==> config.mk <==
export PLATFORM = asap7
export DESIGN_NAME = arith_unit_serial
export DESIGN_NICKNAME = d
export VERILOG_FILES = /design/src/rtl/arith_unit_serial.sv
export SDC_FILE = /design/constraint.sdc
export NUM_CORES = 1
export LEC_CHECK = 0
export BUFFER_PORTS_ARGS = -buffer_cell BUFx3_ASAP7_75t_R
export CAP_MARGIN = 10
export CORE_MARGIN = 2
export CORE_UTILIZATION = 51
export CORNER = BC
export CTS_CLUSTER_DIAMETER = 25
export DETAILED_ROUTE_END_ITERATION = 10
export PLACE_DENSITY = 0.86
export SLEW_MARGIN = 20
export SYNTH_ARGS = -nofsm -noshare
export SYNTH_HDL_FRONTEND = slang
export SYNTH_SLANG_ARGS = --single-unit
==> constraint.sdc <==
# times in ps, capacitances in fF
create_clock -name clk -period 230 [get_ports clk]
set_input_delay 11.5 -clock clk [delete_from_list [all_inputs] [get_ports clk]]
set_output_delay 11.5 -clock clk [all_outputs]
set_load 2 [all_outputs]
==> src/rtl/arith_unit_serial.sv <==
// arith_unit_serial: bit-serial (CHUNK bits per cycle) adder/subtractor.
// An operation is captured in IDLE, its slices are added LSB first over
// N = WIDTH/CHUNK RUN cycles with a registered carry between slices, and the
// result and flags are published on the edge that enters DONE.
//
// Handshake: start is a request that is sampled only while the unit is idle
// (busy=0, done=0); there is no ready output, so a start seen in RUN or DONE is
// simply dropped. busy is high for exactly the N RUN cycles, and done pulses
// for one cycle once f/cout/ovf/zero/neg carry the new result. Those outputs
// then hold until the next result or reset. state_dbg exposes the FSM state.
// WIDTH must be an integer multiple of CHUNK.
module arith_unit_serial #(
    parameter int WIDTH = 8,
    parameter int CHUNK = 2
) (
    input  logic             clk,
    input  logic             rst_n,
    input  logic             start,
    input  logic [1:0]       s,
    input  logic             cin,
    input  logic [WIDTH-1:0] a,
    input  logic [WIDTH-1:0] b,
    output logic             busy,
    output logic             done,
    output logic [WIDTH-1:0] f,
    output logic             cout,
    output logic             ovf,
    output logic             zero,
    output logic             neg,
    output logic [1:0]       state_dbg
);

    localparam int N  = WIDTH / CHUNK;
    localparam int CW = (N > 1) ? $clog2(N) : 1;

    localparam logic [1:0] IDLE = 2'd0;
    localparam logic [1:0] RUN  = 2'd1;
    localparam logic [1:0] DONE = 2'd2;

    localparam logic [CW-1:0] LAST = CW'(N - 1);

    logic [1:0]       state;
    logic [CW-1:0]    cnt;
    logic             carry;
    logic [WIDTH-1:0] opa;
    logic [WIDTH-1:0] opb;
    logic [WIDTH-1:0] acc;

    logic [WIDTH-1:0]       b_eff;
    logic [CHUNK-1:0]       slice_a;
    logic [CHUNK-1:0]       slice_b;
    logic [CHUNK:0]         slice_sum;
    logic                   msb_carry_in;
    logic [WIDTH+CHUNK-1:0] acc_cat;
    logic [WIDTH-1:0]       new_acc;

    // Second operand chosen by the op select: 0, B, ~B (subtract), all-ones (decrement).
    always_comb begin
        b_eff = '0;
        case (s)
            2'b00:   b_eff = '0;
            2'b01:   b_eff = b;
            2'b10:   b_eff = ~b;
            default: b_eff = '1;
        endcase
    end

    // One slice of the ripple sum; the new slice is shifted in at the top of acc,
    // so after N slices the LSB slice has arrived at bit 0.
    always_comb begin
        slice_a      = opa[CHUNK-1:0];
        slice_b      = opb[CHUNK-1:0];
        slice_sum    = {1'b0, slice_a} + {1'b0, slice_b} + {{CHUNK{1'b0}}, carry};
        // Carry into the slice's top bit; on the last slice this is the carry into bit WIDTH-1.
        msb_carry_in = slice_a[CHUNK-1] ^ slice_b[CHUNK-1] ^ slice_sum[CHUNK-1];
        acc_cat      = {slice_sum[CHUNK-1:0], acc};
        new_acc      = acc_cat[WIDTH+CHUNK-1:CHUNK];
    end

    // FSM, operand shift registers and result registers.
    always_ff @(posedge clk or negedge rst_n) begin
        if (!rst_n) begin
            state <= IDLE;
            cnt   <= '0;
            carry <= 1'b0;
            opa   <= '0;
            opb   <= '0;
            acc   <= '0;
            f     <= '0;
            cout  <= 1'b0;
            ovf   <= 1'b0;
            zero  <= 1'b0;
            neg   <= 1'b0;
        end else begin
            case (state)
                IDLE: begin
                    if (start) begin
                        opa   <= a;
                        opb   <= b_eff;
                        carry <= cin;
                        cnt   <= '0;
                        acc   <= '0;
                        state <= RUN;
                    end
                end
                RUN: begin
                    opa   <= opa >> CHUNK;
                    opb   <= opb >> CHUNK;
                    carry <= slice_sum[CHUNK];
                    acc   <= new_acc;
                    cnt   <= cnt + 1'b1;
                    if (cnt == LAST) begin
                        state <= DONE;
                        f     <= new_acc;
                        cout  <= slice_sum[CHUNK];
                        ovf   <= msb_carry_in ^ slice_sum[CHUNK];
                        zero  <= ~|new_acc;
                        neg   <= new_acc[WIDTH-1];
                    end
                end
                DONE: begin
                    state <= IDLE;
                end
                default: begin
                    state <= IDLE;
                end
            endcase
        end
    end

    assign busy      = (state == RUN);
    assign done      = (state == DONE);
    assign state_dbg = state;

endmodule
==> asap7_excerpts/config.mk <==
# Excerpt of asap7/config.mk
# A value set with ?= is a default, which the design's own settings replace.
export DONT_USE_CELLS          = *x1p*_ASAP7* *xp*_ASAP7*
export DONT_USE_CELLS          += SDF* ICG*
export IO_PLACER_H             ?= M4
export IO_PLACER_V             ?= M5
export PLACE_DENSITY ?= 0.60
export MIN_ROUTING_LAYER       ?= M2
export MIN_CLK_ROUTING_LAYER   ?= M4
export MAX_ROUTING_LAYER       ?= M7
==> asap7_excerpts/tech.lef <==
# Excerpt of asap7/lef/asap7_tech_1x_201209.lef
LAYER M1
  TYPE ROUTING ;
  DIRECTION VERTICAL ;
  PITCH 0.036 ;
  WIDTH 0.018 ;
END M1
LAYER M2
  TYPE ROUTING ;
  DIRECTION HORIZONTAL ;
  WIDTH 0.018 ;
  PITCH 0.045 0.036 ;
END M2
LAYER M3
  TYPE ROUTING ;
  DIRECTION VERTICAL ;
  PITCH 0.036 ;
  WIDTH 0.018 ;
END M3
LAYER M4
  TYPE ROUTING ;
  DIRECTION HORIZONTAL ;
  PITCH 0.048 ;
  WIDTH 0.024 ;
END M4
LAYER M5
  TYPE ROUTING ;
  DIRECTION VERTICAL ;
  PITCH 0.048 ;
  WIDTH 0.024 ;
END M5
LAYER M6
  TYPE ROUTING ;
  DIRECTION HORIZONTAL ;
  PITCH 0.064 ;
  WIDTH 0.032 ;
END M6
LAYER M7
  TYPE ROUTING ;
  DIRECTION VERTICAL ;
  PITCH 0.064 ;
  WIDTH 0.032 ;
  TYPE ROUTING ;
  DIRECTION VERTICAL ;
END M7
# Excerpt of asap7/lef/asap7sc7p5t_28_R_1x_220121a.lef
SITE asap7sc7p5t
  CLASS CORE ;
  SIZE 0.054 BY 0.270 ;
END asap7sc7p5t
==> asap7_excerpts/setRC.tcl <==
# Excerpt of asap7/setRC.tcl
# kohm/um and fF/um, for estimates until the routed wires are extracted.
set_layer_rc -layer M2 -resistance 4.62311E-02 -capacitance 1.84542E-01
set_layer_rc -layer M3 -resistance 3.63251E-02 -capacitance 1.53955E-01
set_layer_rc -layer M4 -resistance 2.03083E-02 -capacitance 1.89434E-01
set_layer_rc -layer M5 -resistance 1.93005E-02 -capacitance 1.71593E-01
set_layer_rc -layer M6 -resistance 1.18619E-02 -capacitance 1.76146E-01
set_layer_rc -layer M7 -resistance 1.25311E-02 -capacitance 1.47030E-01
set_wire_rc -signal -resistance 3.23151E-02 -capacitance 1.73323E-01
set_wire_rc -clock -resistance 5.13971E-02 -capacitance 1.44549E-01
==> asap7_excerpts/cells.lib <==
/* An excerpt, not the whole library; the values are those that the flow read. Cells: for some kinds
   of gate, the type with the most total area after synthesis. Some cells of the worst setup path
   after layout are included. Some of that path's arcs have their delay table, in full. Where
   several tables fit an arc's edges, the slowest sets its delay; tables that set no delay on this
   path are left out. Units and nominal conditions, the same in each file, are given once.
   Everything else is left out. */
/* asap7/lib/NLDM/asap7sc7p5t_AO_RVT_FF_nldm_211120.lib.gz */
library (asap7sc7p5t_AO_RVT_FF_nldm_211120) {
  delay_model : table_lookup;
  capacitive_load_unit (1,ff);
  leakage_power_unit : "1pW";
  time_unit : "1ps";
  voltage_unit : "1V";
  nom_temperature : 0;
  nom_voltage : 0.77;
  operating_conditions (PVT_0P77V_0C) {
    process : 1;
    temperature : 0;
    voltage : 0.77;
  }
  lu_table_template (delay_template_7x7_x1) {
    variable_1 : input_net_transition;
    variable_2 : total_output_net_capacitance;
  }
  cell (AO21x1_ASAP7_75t_R) {
    area : 0.08748;
    leakage_power () {
      value : 82.0151;
    }
    pin (Y) {
      direction : output;
      function : "(A1 * A2) + (B)";
      max_capacitance : 46.08;
      timing () {
        related_pin : "B";
        timing_sense : positive_unate;
        timing_type : combinational;
        when : "(!A1 * A2)";
        cell_rise (delay_template_7x7_x1) {
          index_1 ("5, 10, 20, 40, 80, 160, 320");
          index_2 ("0.72, 1.44, 2.88, 5.76, 11.52, 23.04, 46.08");
          values ( \
            "10.343, 12.4777, 16.3956, 24.0208, 39.1377, 69.298, 129.574", \
            "11.8318, 13.9384, 17.8686, 25.4949, 40.6422, 70.8095, 131.094", \
            "13.9533, 16.1035, 20.0729, 27.7224, 42.8609, 73.0289, 133.312", \
            "16.7949, 18.9545, 22.9151, 30.5959, 45.7958, 75.9679, 136.258", \
            "20.3276, 22.5761, 26.5879, 34.2678, 49.4493, 79.7124, 140.036", \
            "24.4726, 26.9243, 31.0385, 38.7229, 53.9251, 84.197, 144.622", \
            "28.6874, 31.5124, 35.9731, 43.7917, 58.9716, 89.3005, 149.705" \
          );
        }
      }
    }
    pin (A1) {
      direction : input;
      capacitance : 0.620008;
      rise_capacitance : 0.620008;
      fall_capacitance : 0.611597;
    }
    pin (A2) {
      direction : input;
      capacitance : 0.634173;
      rise_capacitance : 0.634173;
      fall_capacitance : 0.634001;
    }
    pin (B) {
      direction : input;
      capacitance : 0.634463;
      rise_capacitance : 0.626818;
      fall_capacitance : 0.634463;
    }
  }
}
/* asap7/lib/NLDM/asap7sc7p5t_OA_RVT_FF_nldm_211120.lib.gz */
library (asap7sc7p5t_OA_RVT_FF_nldm_211120) {
  cell (OAI22x1_ASAP7_75t_R) {
    area : 0.1458;
    leakage_power () {
      value : 120.078;
    }
    pin (Y) {
      direction : output;
      function : "(!A1 * !A2) + (!B1 * !B2)";
      max_capacitance : 46.08;
    }
    pin (A1) {
      direction : input;
      capacitance : 1.19764;
      rise_capacitance : 1.18129;
      fall_capacitance : 1.19764;
    }
    pin (A2) {
      direction : input;
      capacitance : 1.33519;
      rise_capacitance : 1.33519;
      fall_capacitance : 1.33423;
    }
    pin (B1) {
      direction : input;
      capacitance : 1.10439;
      rise_capacitance : 1.10301;
      fall_capacitance : 1.10439;
    }
    pin (B2) {
      direction : input;
      capacitance : 1.24926;
      rise_capacitance : 1.24926;
      fall_capacitance : 1.23281;
    }
  }
}
/* asap7/lib/NLDM/asap7sc7p5t_SIMPLE_RVT_FF_nldm_211120.lib.gz */
library (asap7sc7p5t_SIMPLE_RVT_FF_nldm_250407) {
  lu_table_template (delay_template_7x7) {
    variable_1 : input_net_transition;
    variable_2 : total_output_net_capacitance;
  }
  cell (AND3x1_ASAP7_75t_R) {
    area : 0.08748;
    pin (Y) {
      direction : output;
      function : "(A * B * C)";
      max_capacitance : 46.08;
      timing () {
        related_pin : "B";
        timing_sense : positive_unate;
        timing_type : combinational;
        cell_rise (delay_template_7x7) {
          index_1 ("5, 10, 20, 40, 80, 160, 320");
          index_2 ("0.72, 1.44, 2.88, 5.76, 11.52, 23.04, 46.08");
          values ( \
            "16.7725, 19.377, 23.8259, 31.8249, 47.072, 77.2787, 137.556", \
            "17.7186, 20.3156, 24.7689, 32.771, 48.0234, 78.2219, 138.515", \
            "19.5793, 22.1907, 26.653, 34.652, 49.9277, 80.1295, 140.418", \
            "22.2795, 24.9614, 29.5257, 37.6974, 53.023, 83.2383, 143.532", \
            "26.2325, 28.9676, 33.5729, 41.7565, 57.2065, 87.5833, 147.897", \
            "31.7725, 34.6854, 39.4779, 47.7063, 63.1082, 93.4879, 153.993", \
            "39.2848, 42.629, 47.7858, 56.3258, 71.9671, 102.407, 162.912" \
          );
        }
      }
    }
    pin (A) {
      direction : input;
      capacitance : 0.653322;
      rise_capacitance : 0.652422;
      fall_capacitance : 0.653322;
    }
    pin (B) {
      direction : input;
      capacitance : 0.612447;
      rise_capacitance : 0.612447;
      fall_capacitance : 0.601276;
    }
    pin (C) {
      direction : input;
      capacitance : 0.645417;
      rise_capacitance : 0.645417;
      fall_capacitance : 0.633478;
    }
  }
  cell (FAx1_ASAP7_75t_R) {
    area : 0.20412;
    pin (CON) {
      direction : output;
      function : "(!A * !B) + (!A * !CI) + (!B * !CI)";
      max_capacitance : 46.08;
    }
    pin (SN) {
      direction : output;
      function : "(A * B * !CI) + (A * !B * CI) + (!A * B * CI) + (!A * !B * !CI)";
      max_capacitance : 46.08;
      timing () {
        related_pin : "CON";
        timing_sense : negative_unate;
        timing_type : combinational_rise;
        when : "(!A * !B * CI)";
        cell_rise (delay_template_7x7) {
          index_1 ("5, 10, 20, 40, 80, 160, 320");
          index_2 ("0.72, 1.44, 2.88, 5.76, 11.52, 23.04, 46.08");
          values ( \
            "8.37064, 11.2409, 16.8314, 27.8786, 49.8797, 93.8211, 181.665", \
            "9.98035, 12.8611, 18.4918, 29.5638, 51.5913, 95.5521, 183.401", \
            "12.8218, 16.15, 21.8342, 32.9483, 55.0037, 98.9777, 186.85", \
            "16.6515, 21.0538, 28.2091, 39.7575, 61.8768, 105.893, 193.825", \
            "21.8325, 27.6352, 37.2531, 52.181, 75.6198, 119.698, 207.678", \
            "29.0808, 36.6809, 49.4258, 69.3199, 100.054, 147.357, 235.385", \
            "39.6029, 49.5919, 66.1028, 92.4013, 133.344, 195.7, 290.761" \
          );
        }
      }
    }
    pin (A) {
      direction : input;
      capacitance : 2.04328;
      rise_capacitance : 2.04328;
      fall_capacitance : 2.0414;
    }
    pin (B) {
      direction : input;
      capacitance : 2.24198;
      rise_capacitance : 2.23871;
      fall_capacitance : 2.24198;
    }
    pin (CI) {
      direction : input;
      capacitance : 1.65129;
      rise_capacitance : 1.64904;
      fall_capacitance : 1.65129;
    }
  }
  cell (NAND2x1_ASAP7_75t_R) {
    area : 0.08748;
    cell_leakage_power : 73.0228;
    leakage_power () {
      value : 73.0228;
    }
    pin (Y) {
      direction : output;
      function : "(!A) + (!B)";
      max_capacitance : 46.08;
    }
    pin (A) {
      direction : input;
      capacitance : 1.07898;
      rise_capacitance : 1.07898;
      fall_capacitance : 1.04531;
    }
    pin (B) {
      direction : input;
      capacitance : 1.08055;
      rise_capacitance : 1.07894;
      fall_capacitance : 1.08055;
    }
  }
}
/* asap7/lib/NLDM/asap7sc7p5t_SEQ_RVT_FF_nldm_220123.lib */
library (asap7sc7p5t_SEQ_RVT_FF_nldm_220123) {
  cell (DFFASRHQNx1_ASAP7_75t_R) {
    area : 0.37908;
    leakage_power () {
      value : 190.671;
    }
    pin (QN) {
      direction : output;
      function : "IQN";
      max_capacitance : 46.08;
    }
    pin (CLK) {
      direction : input;
      capacitance : 0.503152;
      rise_capacitance : 0.503152;
      fall_capacitance : 0.502958;
    }
    pin (D) {
      direction : input;
      capacitance : 0.623429;
      rise_capacitance : 0.623429;
      fall_capacitance : 0.620511;
    }
    pin (RESETN) {
      direction : input;
      capacitance : 0.802909;
      rise_capacitance : 0.802909;
      fall_capacitance : 0.800303;
    }
    pin (SETN) {
      direction : input;
      capacitance : 1.16446;
      rise_capacitance : 1.16211;
      fall_capacitance : 1.16446;
    }
    ff (IQN,IQNN) {
      clear : "!SETN";
      clocked_on : "CLK";
      next_state : "!D";
      preset : "!RESETN";
    }
  }
}
-- Cells and area after synthesis, for the excerpt's cell types
- instances and area (library cell ; count ; area of all instances (µm²)):
    DFFASRHQNx1 ; 38 ; 14.405
    OAI22x1 ; 19 ; 2.770
    NAND2x1 ; 25 ; 2.187
    AO21x1 ; 13 ; 1.137
    FAx1 ; 2 ; 0.408
    AND3x1 ; 4 ; 0.350
    other types (21) ; 82 ; 7.873
    all cells ; 183 ; 29.131

-- Cell delays on the worst setup path of the routed design
With extracted wires. A load is pins plus wire; the timer also models wire resistance, so a delay can differ from the table's value at that load.
- kind: register to register
- launch clock arrival: 37.1 ps
- arc by arc (library cell ; timing arc ; edge in and out ; wire delay to the input (ps) ; slew at the input (ps) ; fanout ; load capacitance (fF) ; cell delay (ps) ; output arrival (ps)):
    DFFASRHQNx1 ; CLK->QN ; rise->fall ; 0.0 ; 23.0 ; 3 ; 4.35 ; 56.5 ; 93.5
    FAx1 ; CI->CON ; fall->rise ; 0.3 ; 35.6 ; 2 ; 2.78 ; 33.9 ; 127.7
    FAx1 ; CI->CON ; rise->fall ; 0.1 ; 49.5 ; 3 ; 3.67 ; 35.9 ; 163.8
    FAx1 ; CON->SN ; fall->rise ; 0.0 ; 49.5 ; 2 ; 1.50 ; 22.9 ; 186.7
    AND4x1 ; D->Y ; rise->rise ; 0.1 ; 41.2 ; 1 ; 0.67 ; 24.5 ; 211.2
    AND3x1 ; B->Y ; rise->rise ; 0.0 ; 10.4 ; 1 ; 0.68 ; 17.6 ; 228.9
    AO21x1 ; B->Y ; rise->rise ; 0.1 ; 9.1 ; 1 ; 0.74 ; 11.6 ; 240.5
- arrival time: 240.6 ps
- data required time: 256.4 ps
- setup slack: 15.8 ps

==> results.sh <==
export IMPL_status="completed"
export IMPL_clock_sinks=38
export IMPL_yosysTopAreaCell="DFFASRHQNx1"
export IMPL_sw_frac_of_total_pct=39.9
export IMPL_yosysSeqAreaShare_pct=49.4
export IMPL_share_comb_of_total_power_pct=49.7
export IMPL_pwr_density_cell_nw_per_um2=37300
export IMPL_rsz0062_at_grt="false"
export IMPL_start_util_pct=53.6
export IMPL_vias=2013
export IMPL_clock_path_buffers=2
export IMPL_tns_ps=0
export IMPL_dr_pass1_iters=3
export IMPL_detailedPlace_worstSlack_ps=18.2
export IMPL_avgViaCountPerCell=6.19
export IMPL_core_um2=54.3
export IMPL_drt_iter0_drc=43
export IMPL_syn_to_final_growth_pct=25.4
export IMPL_use_m2_pct=10.6
export IMPL_antenna_cells=0
export IMPL_cp_data_required_time_ps=256
export IMPL_dieHeight_um=11.6
export IMPL_tritoncts="built"
export IMPL_yosysMostFrequentCell="DFFASRHQNx1"
export IMPL_die_area_um2=134
export IMPL_gp_congestion=0.529
export IMPL_syn_inst=183
export IMPL_wl_um=563
export IMPL_synthTopCellsByArea="DFFASRHQNx1 49%, OAI22x1 9.5%, NAND2x1 7.5%"
export IMPL_drc_errors=0
export IMPL_async_reset_ff_share_pct=100
export IMPL_grt_pass1_wl_um=941
export IMPL_hpwl_um=423
export IMPL_clk_insertion_delay_late_ps=38
export IMPL_final_hold_viol_count=0
export IMPL_p_int_uw=818
export IMPL_cts_setup_buffers=0
export IMPL_fin_nets=295
export IMPL_critPathKind="flop to flop"
export IMPL_cts_buffers=5
export IMPL_netlist_area_um2=29.1
export IMPL_boundaryPins=38
export IMPL_ys_ff_latch=38
export IMPL_grt_busiest_layer="M2"
export IMPL_start_kind="flop"
export IMPL_ys_flop_type="DFFASRHQNx1"
export IMPL_die_x_um=11.6
export IMPL_fin_skew_ps=2.98
export IMPL_yosysWarnings=1
export IMPL_ant_nets=0
export IMPL_grt_max_degree=39
export IMPL_hold_ws_ps=2.47
export IMPL_io_buffers=37
export IMPL_fill_cells=290
export IMPL_overflow=0
export IMPL_relSlewSlack_pct=62.6
export IMPL_pwr_share_clk_pct=12.2
export IMPL_yosys_cell_types_count=27
export IMPL_grt_util_m4_pct=3.25
export IMPL_max_cap_violations=0
export IMPL_total_leakage_power_uw=0.0166
export IMPL_yosys_area_top_type_share_pct=49.4
export IMPL_htreeDepth=2
export IMPL_crit_fanout=3
export IMPL_grt_usage_pct=5.32
export IMPL_crit_path_end_kind="flop"
export IMPL_routedWlPerCell_um=1.73
export IMPL_clk_pin_slew_ps=24
export IMPL_worstMarginPinSlew_ps=120
export IMPL_final_setup_worst_slack_ps=15.8
export IMPL_postSynthAreaPerCell_um2=0.159
export IMPL_min_period_over_period_pct=93.1
export IMPL_vdd_drop_max_mv=7.35
export IMPL_fp_row_count=27
export IMPL_cts_root_buffer="BUFx2"
export IMPL_p_seq_share_pct=38.1
export IMPL_worstPathArrival_ps=241
export IMPL_synth_commonest_cells="38 x DFFASRHQNx1, 25 x NAND2x1, 22 x INVx1, 19 x OAI22x1, 14 x OA21x2"
export IMPL_report_final_slew_viol_count=0
export IMPL_final_setup_viol_count=0
export IMPL_fmax_ghz=4.67
export IMPL_first_global_vias=1874
export IMPL_switchingPower_uw=544
export IMPL_drive_gt1_share_pct=35.1
export IMPL_use_m3_pct=10.5
export IMPL_hp_class="primary input to flop"
export IMPL_period_minus_slack_ps=214
-- cell families (layout without fill, tap and decap cells) --
group,count (synthesis),in the layout,synth area share [%]
other,1,38,0.150
AND/OR/NAND/NOR,37,37,12.5
AO/OA/AOI/OAI,67,67,27.2
buffers and inverters,37,88,8.71
XOR/XNOR,1,1,0.551
adder cells (fa/ha/maj),2,2,1.40
flip-flops,38,38,49.4
-- state kept, by name (all words and copies together), names as in the netlist --
signal,cells
state_dbg,2
cnt,2
cout,1
acc,6
opb,8
opa,8
f,8
carry,1
zero,1
ovf,1
-- cells in the final DEF (no fill, tap or decap) --
cell | Yosys | routed
FAx1 | 2 | 2
INVx2 | 1 | 1
NAND2x2 | 2 | 2
DFFASRHQNx1 | 38 | 38
OA211x2 | 9 | 9
BUFx3 | 3 | 43
AO21x1 | 13 | 13
INVx1 | 22 | 22
AOI21x1 | 7 | 7
AND3x1 | 4 | 4
XNOR2x2 | 1 | 1
AO22x1 | 2 | 2
INVx6 | 1 | 1
AND4x1 | 2 | 2
NOR2x1 | 1 | 1
BUFx2 | 6 | 19
AND2x2 | 1 | 1
TIEHIx1 | 1 | 38
OAI22x1 | 19 | 19
BUFx12 | 0 | 2
AO32x1 | 1 | 1
AOI211x1 | 2 | 2
OA21x2 | 14 | 14
NOR3x2 | 1 | 1
AND2x4 | 1 | 1
NAND2x1 | 25 | 25
-- power groups by stage --
stage	clock [uW]	sequential (uW)	combinational (uW)
2_1_floorplan	0	509	559
4_1_cts	167	519	681
3_5_place_dp	0	527	673
3_3_place_gp	0	523	664
5_1_grt	175	526	710
6_report	167	519	677
-- stage by stage --
step	util, %	total power [uW]	cell area (um^2)	std cells
2_1_floorplan	-	1070	30.7	220
3_3_place_gp	63.8	1190	34.7	304
3_5_place_dp	63.8	1200	34.7	304
4_1_cts	67.3	1370	36.5	325
5_1_grt	67.3	1410	36.5	325
6_report	67.3	1360	36.5	325
-- final cells by class --
class	instances	area (um^2)	area share (%)
Timing Repair Buffer	57	4.78	13.1
Tie cell	38	1.66	4.55
Multi-Input combinational cell	107	12.1	33.2
Tap cell	54	1.57	4.31
Clock buffer	7	0.831	2.27
Sequential cell	38	14.4	39.4
Inverter	24	1.14	3.11
-- repair_timing --
item | CTS | global route
endpoints found under the hold margin | 54 | 0
hold buffers | 14 | 0
resized for setup | 0 | 0
-- path summary, 6_finish.rpt --
| kind | depth (start not counted) | slack, ps | startpoint | endpoint |
|---|---|---|---|---|
| max reg2reg | 5 | 16 | opb[0]$_DFFE_PN0P_ | zero$_DFFE_PN0P_ |
| max | 5 | 16 | opb[0]$_DFFE_PN0P_ | zero$_DFFE_PN0P_ |
| min reg2reg | 1 | 40 | opa[6]$_DFFE_PN0P_ | opa[4]$_DFFE_PN0P_ |
| max in group asynchronous | 3 | 192 | rst_n | opb[6]$_DFFE_PN0P_ |
| min | 3 | 2 | a[0] | opa[0]$_DFFE_PN0P_ |
| min in group asynchronous | 3 | 14 | rst_n | f[0]$_DFFE_PN0P_ |
-- worst max-delay path: stages, from the launching register on --
cell and delay [ps]:
DFFASRHQNx1 56, FAx1 34, FAx1 59, AND4x1 24, AND3x1 18, AO21x1 12
-- metal layers --
metal | up-vias | wire, um
M7 | - | 0
M2 | 1129 | 190
M5 | 0 | 23
M3 | 114 | 277
M1 | 752 | -
M6 | 0 | 0
M4 | 18 | 71
Note: power is estimated with default switching activity, not from simulation.
